--- src/rtl/muldiv_unit.sv ---
// Multi-cycle unsigned multiply/divide unit, one bit per clock.
// Single write-back strobe feeds the register file write port.
module muldiv_unit #(
   parameter int WIDTH  = 16,
   parameter int ADDR_W = 2
) (
   input  logic              Clock,
   input  logic              Reset,
   input  logic              Start,
   input  logic [1:0]        Op,
   input  logic [WIDTH-1:0]  OperandA,
   input  logic [WIDTH-1:0]  OperandB,
   input  logic [ADDR_W-1:0] DestIn,
   output logic              Busy,
   output logic              RegWrite,
   output logic [ADDR_W-1:0] RD,
   output logic [WIDTH-1:0]  WriteData,
   output logic              DivByZero
);

   localparam int CNT_W = $clog2(WIDTH);

   localparam logic [1:0] S_IDLE = 2'd0;
   localparam logic [1:0] S_RUN  = 2'd1;
   localparam logic [1:0] S_DONE = 2'd2;

   logic [1:0]         state_q, state_d;
   logic [1:0]         op_q, op_d;
   logic [ADDR_W-1:0]  dest_q, dest_d;
   logic [ADDR_W-1:0]  rd_q, rd_d;
   logic [WIDTH-1:0]   opnd_q, opnd_d;
   logic [2*WIDTH-1:0] acc_q, acc_d;
   logic [CNT_W-1:0]   cnt_q, cnt_d;
   logic [WIDTH-1:0]   wdata_q, wdata_d;
   logic               dz_q, dz_d;

   logic [WIDTH:0]     mul_sum;
   logic [2*WIDTH-1:0] mul_nxt;
   logic [WIDTH:0]     rem_sh;
   logic [WIDTH:0]     diff;
   logic [2*WIDTH-1:0] div_nxt;
   logic [2*WIDTH-1:0] acc_nxt;

   // acc holds {partial product, multiplier} or {remainder, quotient}
   always_comb begin
      mul_sum = {1'b0, acc_q[2*WIDTH-1:WIDTH]}
              + (acc_q[0] ? {1'b0, opnd_q} : '0);
      mul_nxt = {mul_sum, acc_q[WIDTH-1:1]};
      rem_sh  = {acc_q[2*WIDTH-1:WIDTH], acc_q[WIDTH-1]};
      diff    = rem_sh - {1'b0, opnd_q};
      if (diff[WIDTH]) begin
         div_nxt = {rem_sh[WIDTH-1:0], acc_q[WIDTH-2:0], 1'b0};
      end else begin
         div_nxt = {diff[WIDTH-1:0], acc_q[WIDTH-2:0], 1'b1};
      end
      acc_nxt = op_q[1] ? div_nxt : mul_nxt;
   end

   always_comb begin
      state_d = state_q;
      op_d    = op_q;
      dest_d  = dest_q;
      rd_d    = rd_q;
      opnd_d  = opnd_q;
      acc_d   = acc_q;
      cnt_d   = cnt_q;
      wdata_d = wdata_q;
      dz_d    = 1'b0;
      unique case (state_q)
         S_IDLE: begin
            if (Start) begin
               op_d   = Op;
               dest_d = DestIn;
               cnt_d  = '0;
               if (Op[1] && (OperandB == '0)) begin
                  state_d = S_DONE;
                  rd_d    = DestIn;
                  wdata_d = Op[0] ? OperandA : '1;
                  dz_d    = 1'b1;
                  acc_d   = '0;
                  opnd_d  = '0;
               end else begin
                  state_d = S_RUN;
                  opnd_d  = Op[1] ? OperandB : OperandA;
                  acc_d   = {{WIDTH{1'b0}},
                             (Op[1] ? OperandA : OperandB)};
               end
            end
         end
         S_RUN: begin
            acc_d = acc_nxt;
            cnt_d = cnt_q + 1'b1;
            if (cnt_q == CNT_W'(WIDTH - 1)) begin
               state_d = S_DONE;
               rd_d    = dest_q;
               wdata_d = op_q[0] ? acc_nxt[2*WIDTH-1:WIDTH]
                                 : acc_nxt[WIDTH-1:0];
            end
         end
         S_DONE: begin
            state_d = S_IDLE;
         end
         default: begin
            state_d = S_IDLE;
         end
      endcase
   end

   always_ff @(posedge Clock) begin
      if (Reset) begin
         state_q <= S_IDLE;
         op_q    <= '0;
         dest_q  <= '0;
         rd_q    <= '0;
         opnd_q  <= '0;
         acc_q   <= '0;
         cnt_q   <= '0;
         wdata_q <= '0;
         dz_q    <= 1'b0;
      end else begin
         state_q <= state_d;
         op_q    <= op_d;
         dest_q  <= dest_d;
         rd_q    <= rd_d;
         opnd_q  <= opnd_d;
         acc_q   <= acc_d;
         cnt_q   <= cnt_d;
         wdata_q <= wdata_d;
         dz_q    <= dz_d;
      end
   end

   assign Busy      = (state_q != S_IDLE);
   assign RegWrite  = (state_q == S_DONE);
   assign RD        = rd_q;
   assign WriteData = wdata_q;
   assign DivByZero = dz_q;

endmodule

--- config.mk ---
export PLATFORM = ihp-sg13g2
export DESIGN_NAME = muldiv_unit
export DESIGN_NICKNAME = d
export VERILOG_FILES = /design/src/rtl/muldiv_unit.sv
export SDC_FILE = /design/constraint.sdc
export NUM_CORES = 1
export LEC_CHECK = 0
export ABC_AREA = 0
export BUFFER_PORTS_ARGS = -buffer_cell sg13g2_buf_2
export CAP_MARGIN = 20
export CORE_MARGIN = 30
export CORE_UTILIZATION = 41
export CTS_BUF_LIST = sg13g2_buf_4 sg13g2_buf_8 sg13g2_buf_16
export DETAILED_ROUTE_END_ITERATION = 6
export PLACE_DENSITY = 0.63
export SLEW_MARGIN = 20
export SYNTH_ARGS = -nofsm -noshare
export SYNTH_HDL_FRONTEND = slang
export SYNTH_SLANG_ARGS = --single-unit
--- constraint.sdc ---
create_clock -name Clock -period 3.9 [get_ports Clock]
set_input_delay 0.195 -clock Clock [delete_from_list [all_inputs] [get_ports Clock]]
set_output_delay 0.195 -clock Clock [all_outputs]
set_load 0.005 [all_outputs]
==> flow_summary.json, run 1 <==
{
  "yosysSeqAreaShare": 0.303,
  "syn_area_sq_um": 12400,
  "pre_cts_ws_ps": 1390,
  "total_power_w": 0.00239,
  "ant_nets": 0,
  "synth_common_cells": "nor2_1 (122), nand2_1 (112), o21ai_1 (89)",
  "p_per_area_nw_per_um2": 170,
  "drv_fanout": 1,
  "synth_cell_types": 36,
  "synth.top_cells.by_area": "dfrbpq_1 (30%), nor2_1 (7.1%), nand2_1 (6.5%)",
  "synth_ff_type": "dfrbpq_1",
  "drt-vias-per-instance": 6.49,
  "num-fill-cells": 1868,
  "leakage_nw": 1060,
  "area_delta_synth_final_pct": 13.2,
  "cts-root-buf": "buf_8",
  "yosys_warnings": 1,
  "post_cts_resized": 0,
  "clk_latency_ps": 300,
  "hold_buffers": 0,
  "crit_fanout": 7,
  "rsz0062_at_grt": "no",
  "min_period_ps": 2530,
  "drc": 0,
  "fin_crit_sh": 0.649,
  "wirelength_microns": 32100,
  "status": "finished with violations",
  "cp_cell_sequence": "buf_1 > nor2b_1 > nor4_1 > a221oi_1 > nand2_1 > o21ai_1 > a21o_1 > and3_1 > buf_1 > nor2_1 > xnor2_1 > a21o_1 > a221oi_1",
  "clock_path_buffers": 2,
  "dieArea_sq_um": 54900,
  "grt.metal2_usage": 0.196,
  "cpLargestDelayFamily": "compound AO/OA/AOI/OAI gates",
  "fin_skew_ps": 9.97,
  "clk_pin_slew_worst_paths_ps": 30,
  "peakVddDrop_mv": 3.71,
  "fin_setup_tns_ps": 0,
  "drv_cap": 0,
  "die_h_microns": 234,
  "grt_pass1_wl_microns": 48700,
  "cp.arrival_ps": 2700,
  "start_util": 0.412,
  "avgSynthCellArea_sq_um": 12.6,
  "worstPathRequired_ps": 4070,
  "antenna_found_initial": 0,
  "drt_iter0_drc": 509,
  "grt_pass1_vias": 7088,
  "fin_nets": 1165,
  "gp_congestion": 0.500,
  "die_x_microns": 234,
  "violations": "max-fanout violations",
  "taps": 0,
  "overflow": 0,
  "cts_buffers": 17,
  "final.setup.worst_slack_ps": 1370,
  "port-buffer-count": 59,
  "crit_type": "reg2reg",
  "slowest_delay_ps": 320,
  "critPathLaunchType": "flip-flop",
  "min_path_type": "in2reg",
  "yosysMostFrequentCell": "nor2_1",
  "synth-seq-cells": 77,
  "path_buf_inv": 2,
  "dr_total_vias": 7316,
  "cts.sinks": 77,
  "ioPinCount": 60,
  "tightest_slew_ps": 619,
  "setup_viol": 0,
  "drive_gt1_frac": 0.0763,
  "grt_max_degree": 17,
  "finalHoldViolations": 0,
  "drv_slew": 0,
  "grt_usage": 0.0775,
  "slowest_stage": "a221oi_1",
  "grt.metal3_usage": 0.121,
  "core_sq_um": 30200,
  "synth_top_cell_by_area": "dfrbpq_1",
  "postCtsSetupBuffers": 0,
  "synth_top_cell_area_share": 0.303,
  "netlist_instances": 984,
  "dp_hpwl_microns": 26100,
  "htreeDepth": 4,
  "diodes": 0,
  "critPathCaptureType": "flip-flop",
  "grtUsagemetal4": 0.00184,
  "fmax_ghz": 0.395,
  "row_count": 46,
  "wl_per_cell_microns": 28.5,
  "timing.slew.headroom": 0.753,
  "dr.pass1.iters": 4,
  "cts_tree": "done",
  "top_usage_layer": "Metal2"
}
## tightest hold or removal path: stages
cell and delay (ps):
buf_2 60, nand2_1 30, a21oi_1 50
## worst paths after layout
kind / from / cells after the start / slack [ps] / endpoint
worst min register to register: acc_q[21] / 2 / 290 / acc_q[21]
worst min-delay path: DestIn[1] / 3 / 70 / dest_q[1]
worst max-delay path: opnd_q[6] / 13 / 1370 / WriteData[6]
worst max register to register: opnd_q[6] / 13 / 1370 / WriteData[6]
## cell usage in the layout (no fill, tap or decap), types with 2 or more instances in the layout
cell | Yosys | routed
nor2_1 | 122 | 122
nand2_1 | 112 | 112
o21ai_1 | 89 | 89
a21oi_1 | 84 | 84
buf_1 | 73 | 82
dfrbpq_1 | 77 | 77
tiehi | 1 | 77
nor3_1 | 63 | 63
buf_2 | 14 | 59
mux2_1 | 43 | 43
inv_1 | 33 | 36
xnor2_1 | 35 | 35
a22oi_1 | 29 | 29
nor2b_1 | 26 | 26
nand2b_1 | 23 | 23
a21o_1 | 22 | 22
nand3_1 | 21 | 21
a221oi_1 | 21 | 21
and2_1 | 21 | 21
buf_16 | 1 | 16
nor4_1 | 14 | 14
xor2_1 | 10 | 10
nand4_1 | 9 | 9
or2_1 | 8 | 8
and3_1 | 5 | 5
nor2_2 | 5 | 5
or3_1 | 5 | 5
and4_1 | 3 | 3
or4_1 | 2 | 2
a21oi_2 | 2 | 2
nand3b_1 | 2 | 2
## metal layers
layer / part of all wire / wire length, microns / vias up
Metal5: 0.0010 / 33 / -
Metal4: 0.054 / 1730 / 5
Metal2: 0.51 / 16300 / 3380
Metal3: 0.44 / 14100 / 277
Metal1: - / - / 3654
## power breakdown
part / internal, W / switching (W)
Clock: 0.000616 / 0.000273
Combinational: 0.000136 / 0.000226
Sequential: 0.00111 / 0.0000277
Total: 0.00186 / 0.000527
## cell type report
type                    instances  area, sq um  share of cell area
clock buffers                  17          749              0.0532
clock inverters                 3         16.3             0.00116
inverters                      33          180              0.0128
multi-input cells             779         7680               0.545
flip-flops and latches         77         3770               0.268
tie cells                      77          559              0.0397
repair buffers                141         1130              0.0803
## cell families (layout without fill, tap and decap cells)
family / after synthesis / after routing / synth area share
flip-flops: 77 / 77 / 0.303
other: 1 / 77 / 0.000583
XOR/XNOR: 45 / 45 / 0.0525
buffers and inverters: 127 / 194 / 0.0793
multiplexers: 43 / 43 / 0.0627
AND/OR/NAND/NOR: 443 / 443 / 0.300
AO/OA/AOI/OAI: 248 / 248 / 0.202
## registers in the layout, summed over array words and instances, names as in the netlist
| name | cells |
|---|---|
| cnt_q | 4 |
| op_q | 2 |
| acc_q | 32 |
| opnd_q | 16 |
| dest_q | 2 |
| WriteData | 16 |
| state_q | 2 |
| DivByZero | 1 |
| RD | 2 |
## per-stage QoR
stage,instance area [sq um],util,std cells,hold slack [ps]
2_1_floorplan,13000,-,1060,270
5_1_grt,14100,0.466,1127,36.9
6_report,14100,0.466,1127,73.6
3_3_place_gp,13300,0.441,1107,284
4_1_cts,14100,0.466,1127,58.6
3_5_place_dp,13300,0.441,1107,283
(Power assumes the default switching activity.)
==> run 2, diff against run 1 <==
Settings changed: ABC_AREA 0 to 1, PLACE_DENSITY 0.63 to 0.64.
Clock period 3.9 ns to 2.6 ns, I/O delays scaled along.
==> flow_summary.json, run 2 <==
{
  "gp_congestion": 0.541,
  "synth_comb_area_leader": "simple AND/OR/NAND/NOR gates",
  "p_per_area_nw_per_um2": 331,
  "overflow": 0,
  "pwr-share-comb": 0.243,
  "cts-root-buf": "buf_8",
  "multiInputGateArea_sq_um": 6010,
  "switching_share": 0.273,
  "synth-seq-cells": 77,
  "synthMuxAreaShare": 0,
  "drc": 0,
  "synth_common_cells": "nand2_1 (213), a21oi_1 (121), inv_1 (87)",
  "largest_register": "acc_q",
  "p_int_w": 0.00307,
  "dp_hpwl_microns": 22800,
  "setup_viol": 0,
  "synth_ff_type": "dfrbpq_1",
  "synth_xor_xnor_area_share": 0.0294,
  "critPathCaptureType": "flip-flop",
  "area_delta_synth_final_pct": 17.7,
  "fin_nets": 1120,
  "grt_pass1_vias": 6346,
  "grt_pass1_wl_microns": 41800,
  "grt_max_degree": 17,
  "slowest_delay_ps": 200,
  "drv_cap": 0,
  "critPathLaunchType": "flip-flop",
  "fin_crit_sh": 0.919,
  "placed_area_sq_um": 11900,
  "synth_top_cell_by_area": "dfrbpq_1",
  "final_cell_mix": "nand2_1 (213), a21oi_1 (121), inv_1 (90)",
  "min_period_ps": 2390,
  "row_count": 42,
  "cts_buffers": 17,
  "synth_compound_gate_area_share": 0.197,
  "drt-vias-per-instance": 5.81,
  "wl_per_cell_microns": 25.5,
  "drt_iter0_drc": 346,
  "status": "finished with violations",
  "final.setup.worst_slack_ps": 210,
  "wirelength_microns": 27600,
  "synth.top_cells.by_area": "dfrbpq_1 (35%), nand2_1 (14%), a21oi_1 (10%)",
  "core_sq_um": 25800,
  "switchingPower_w": 0.00115,
  "largest_register_ffs": 32,
  "clk_pin_slew_worst_paths_ps": 30,
  "grt_usage": 0.0753,
  "start_util": 0.421,
  "dr.pass1.iters": 5,
  "drive_gt1_frac": 0.120,
  "pre_cts_ws_ps": 162,
  "drv_slew": 0,
  "syn_area_sq_um": 10900,
  "die_x_microns": 223,
  "pwr-share-clk": 0.319,
  "htreeDepth": 4,
  "worstPathRequired_ps": 2770,
  "synth_top_cell_area_share": 0.348,
  "diodes": 0,
  "crit_type": "reg2reg",
  "crit_fanout": 8,
  "drv_fanout": 1,
  "peakVddDrop_mv": 14.1,
  "fin_area_sq_um": 12800,
  "taps": 0,
  "cts_tree": "done",
  "violations": "max-fanout violations",
  "yosysMostFrequentCell": "nand2_1",
  "timing.slew.headroom": 0.863,
  "register_area_sq_um": 3780,
  "finalHoldViolations": 0,
  "clock_path_buffers": 2,
  "min_path_type": "in2reg",
  "path_common_cell": "nand2_2",
  "avgSynthCellArea_sq_um": 12.0,
  "ioPinCount": 60,
  "leakage_nw": 856,
  "ant_nets": 0,
  "dieArea_sq_um": 49600,
  "die_h_microns": 223,
  "fmax_ghz": 0.418,
  "layout_commonest_cell": "nand2_1",
  "power_frac_seq": 0.438,
  "fin_setup_tns_ps": 0,
  "netlist_instances": 904,
  "dr_total_vias": 6282,
  "synth_cell_types": 36,
  "rsz0062_at_grt": "no",
  "slowest_stage": "dfrbpq_1",
  "clk_latency_ps": 300,
  "num-fill-cells": 1606,
  "cts.sinks": 77,
  "yosys_warnings": 1,
  "yosysSeqAreaShare": 0.348,
  "port-buffer-count": 59,
  "cp.arrival_ps": 2560,
  "tightest_slew_ps": 344,
  "total_power_w": 0.00423,
  "fin_skew_ps": 12.2,
  "synthSimpleGateAreaFrac": 0.326,
  "antenna_found_initial": 0
}
## run 2: cell count changes after synthesis, sizes merged, moves of 13 or more
| cell | previous run | this run |
|---|---|---|
| nor2 | 127 | 54 |
| nand3 | 21 | 69 |
| a22oi | 29 | 7 |
| and2 | 21 | 5 |
| nand2 | 112 | 242 |
| nor3 | 63 | 18 |
| nor4 | 15 | 2 |
| inv | 33 | 90 |
| a221oi | 21 | 8 |
| a21o | 23 | 1 |
| xnor2 | 35 | 17 |
| a21oi | 86 | 127 |
| buf | 94 | 56 |
| mux2 | 43 | 0 |
## run 2: area by class of cell
type                    count  area share
multi-input cells         679       0.470
clock inverters             3     0.00128
tie cells                  77      0.0437
clock buffers              17      0.0586
flip-flops and latches     77       0.296
inverters                  90      0.0391
repair buffers            139      0.0915
## run 2: per-layer routing
metal,track usage,part of all wire,wire (microns),up-vias
Metal1,-,-,-,3286
Metal2,0.176,0.48,13400,2815
Metal3,0.129,0.47,13100,179
Metal4,0.000981,0.043,1180,2
Metal5,0,0.00033,9,-
## run 2: power groups by stage
stage	Combinational, W	Sequential, W	Clock, W
after detailed placement	0.000986	0.00186	0
after CTS	0.000996	0.00185	0.00136
after floorplan	0.000742	0.00184	0
after global routing	0.00114	0.00186	0.00141
final	0.00103	0.00185	0.00135
after global placement	0.000981	0.00186	0
## run 2: stage by stage
stage,instances,hold WS (ps),util
floorplan,980,229,-
global placement,1051,279,0.462
detailed placement,1051,282,0.462
CTS,1072,5.11,0.492
global route,1082,15.0,0.496
finish,1082,36.9,0.496
## run 2: cell families (layout without fill, tap and decap cells)
kind of cell / after synthesis / in the layout
buffers and inverters: 147 / 249
other: 1 / 77
AOI/OAI and AO/OA: 226 / 226
xor gates and xnor gates: 22 / 22
and+or+nand+nor: 431 / 431
DFF: 77 / 77
## run 2: worst max-delay path, delay by kind of cell, from the launching register on
family,cells,cell delay [ps]
and+or+nand+nor,26,1650
AOI/OAI and AO/OA,2,230
DFF,1,200
buffers and inverters,2,190
## run 2: timing repair
item | 4_1_cts | 5_1_grt
resized for setup | 0 | 8
setup endpoints to repair | 0 | 16
hold buffers | 1 | 1
endpoints found under the hold margin | 1 | 1
setup buffers | 0 | 9
## run 2: final timing paths
check                               start            to  slack (ps)  cells past startpoint
worst min register to register   cnt_q[3]      cnt_q[3]         290                      2
worst max register to register  opnd_q[1]  WriteData[7]         210                     30
worst max-delay path            opnd_q[1]  WriteData[7]         210                     30
worst min-delay path                Op[0]       op_q[0]          40                      3
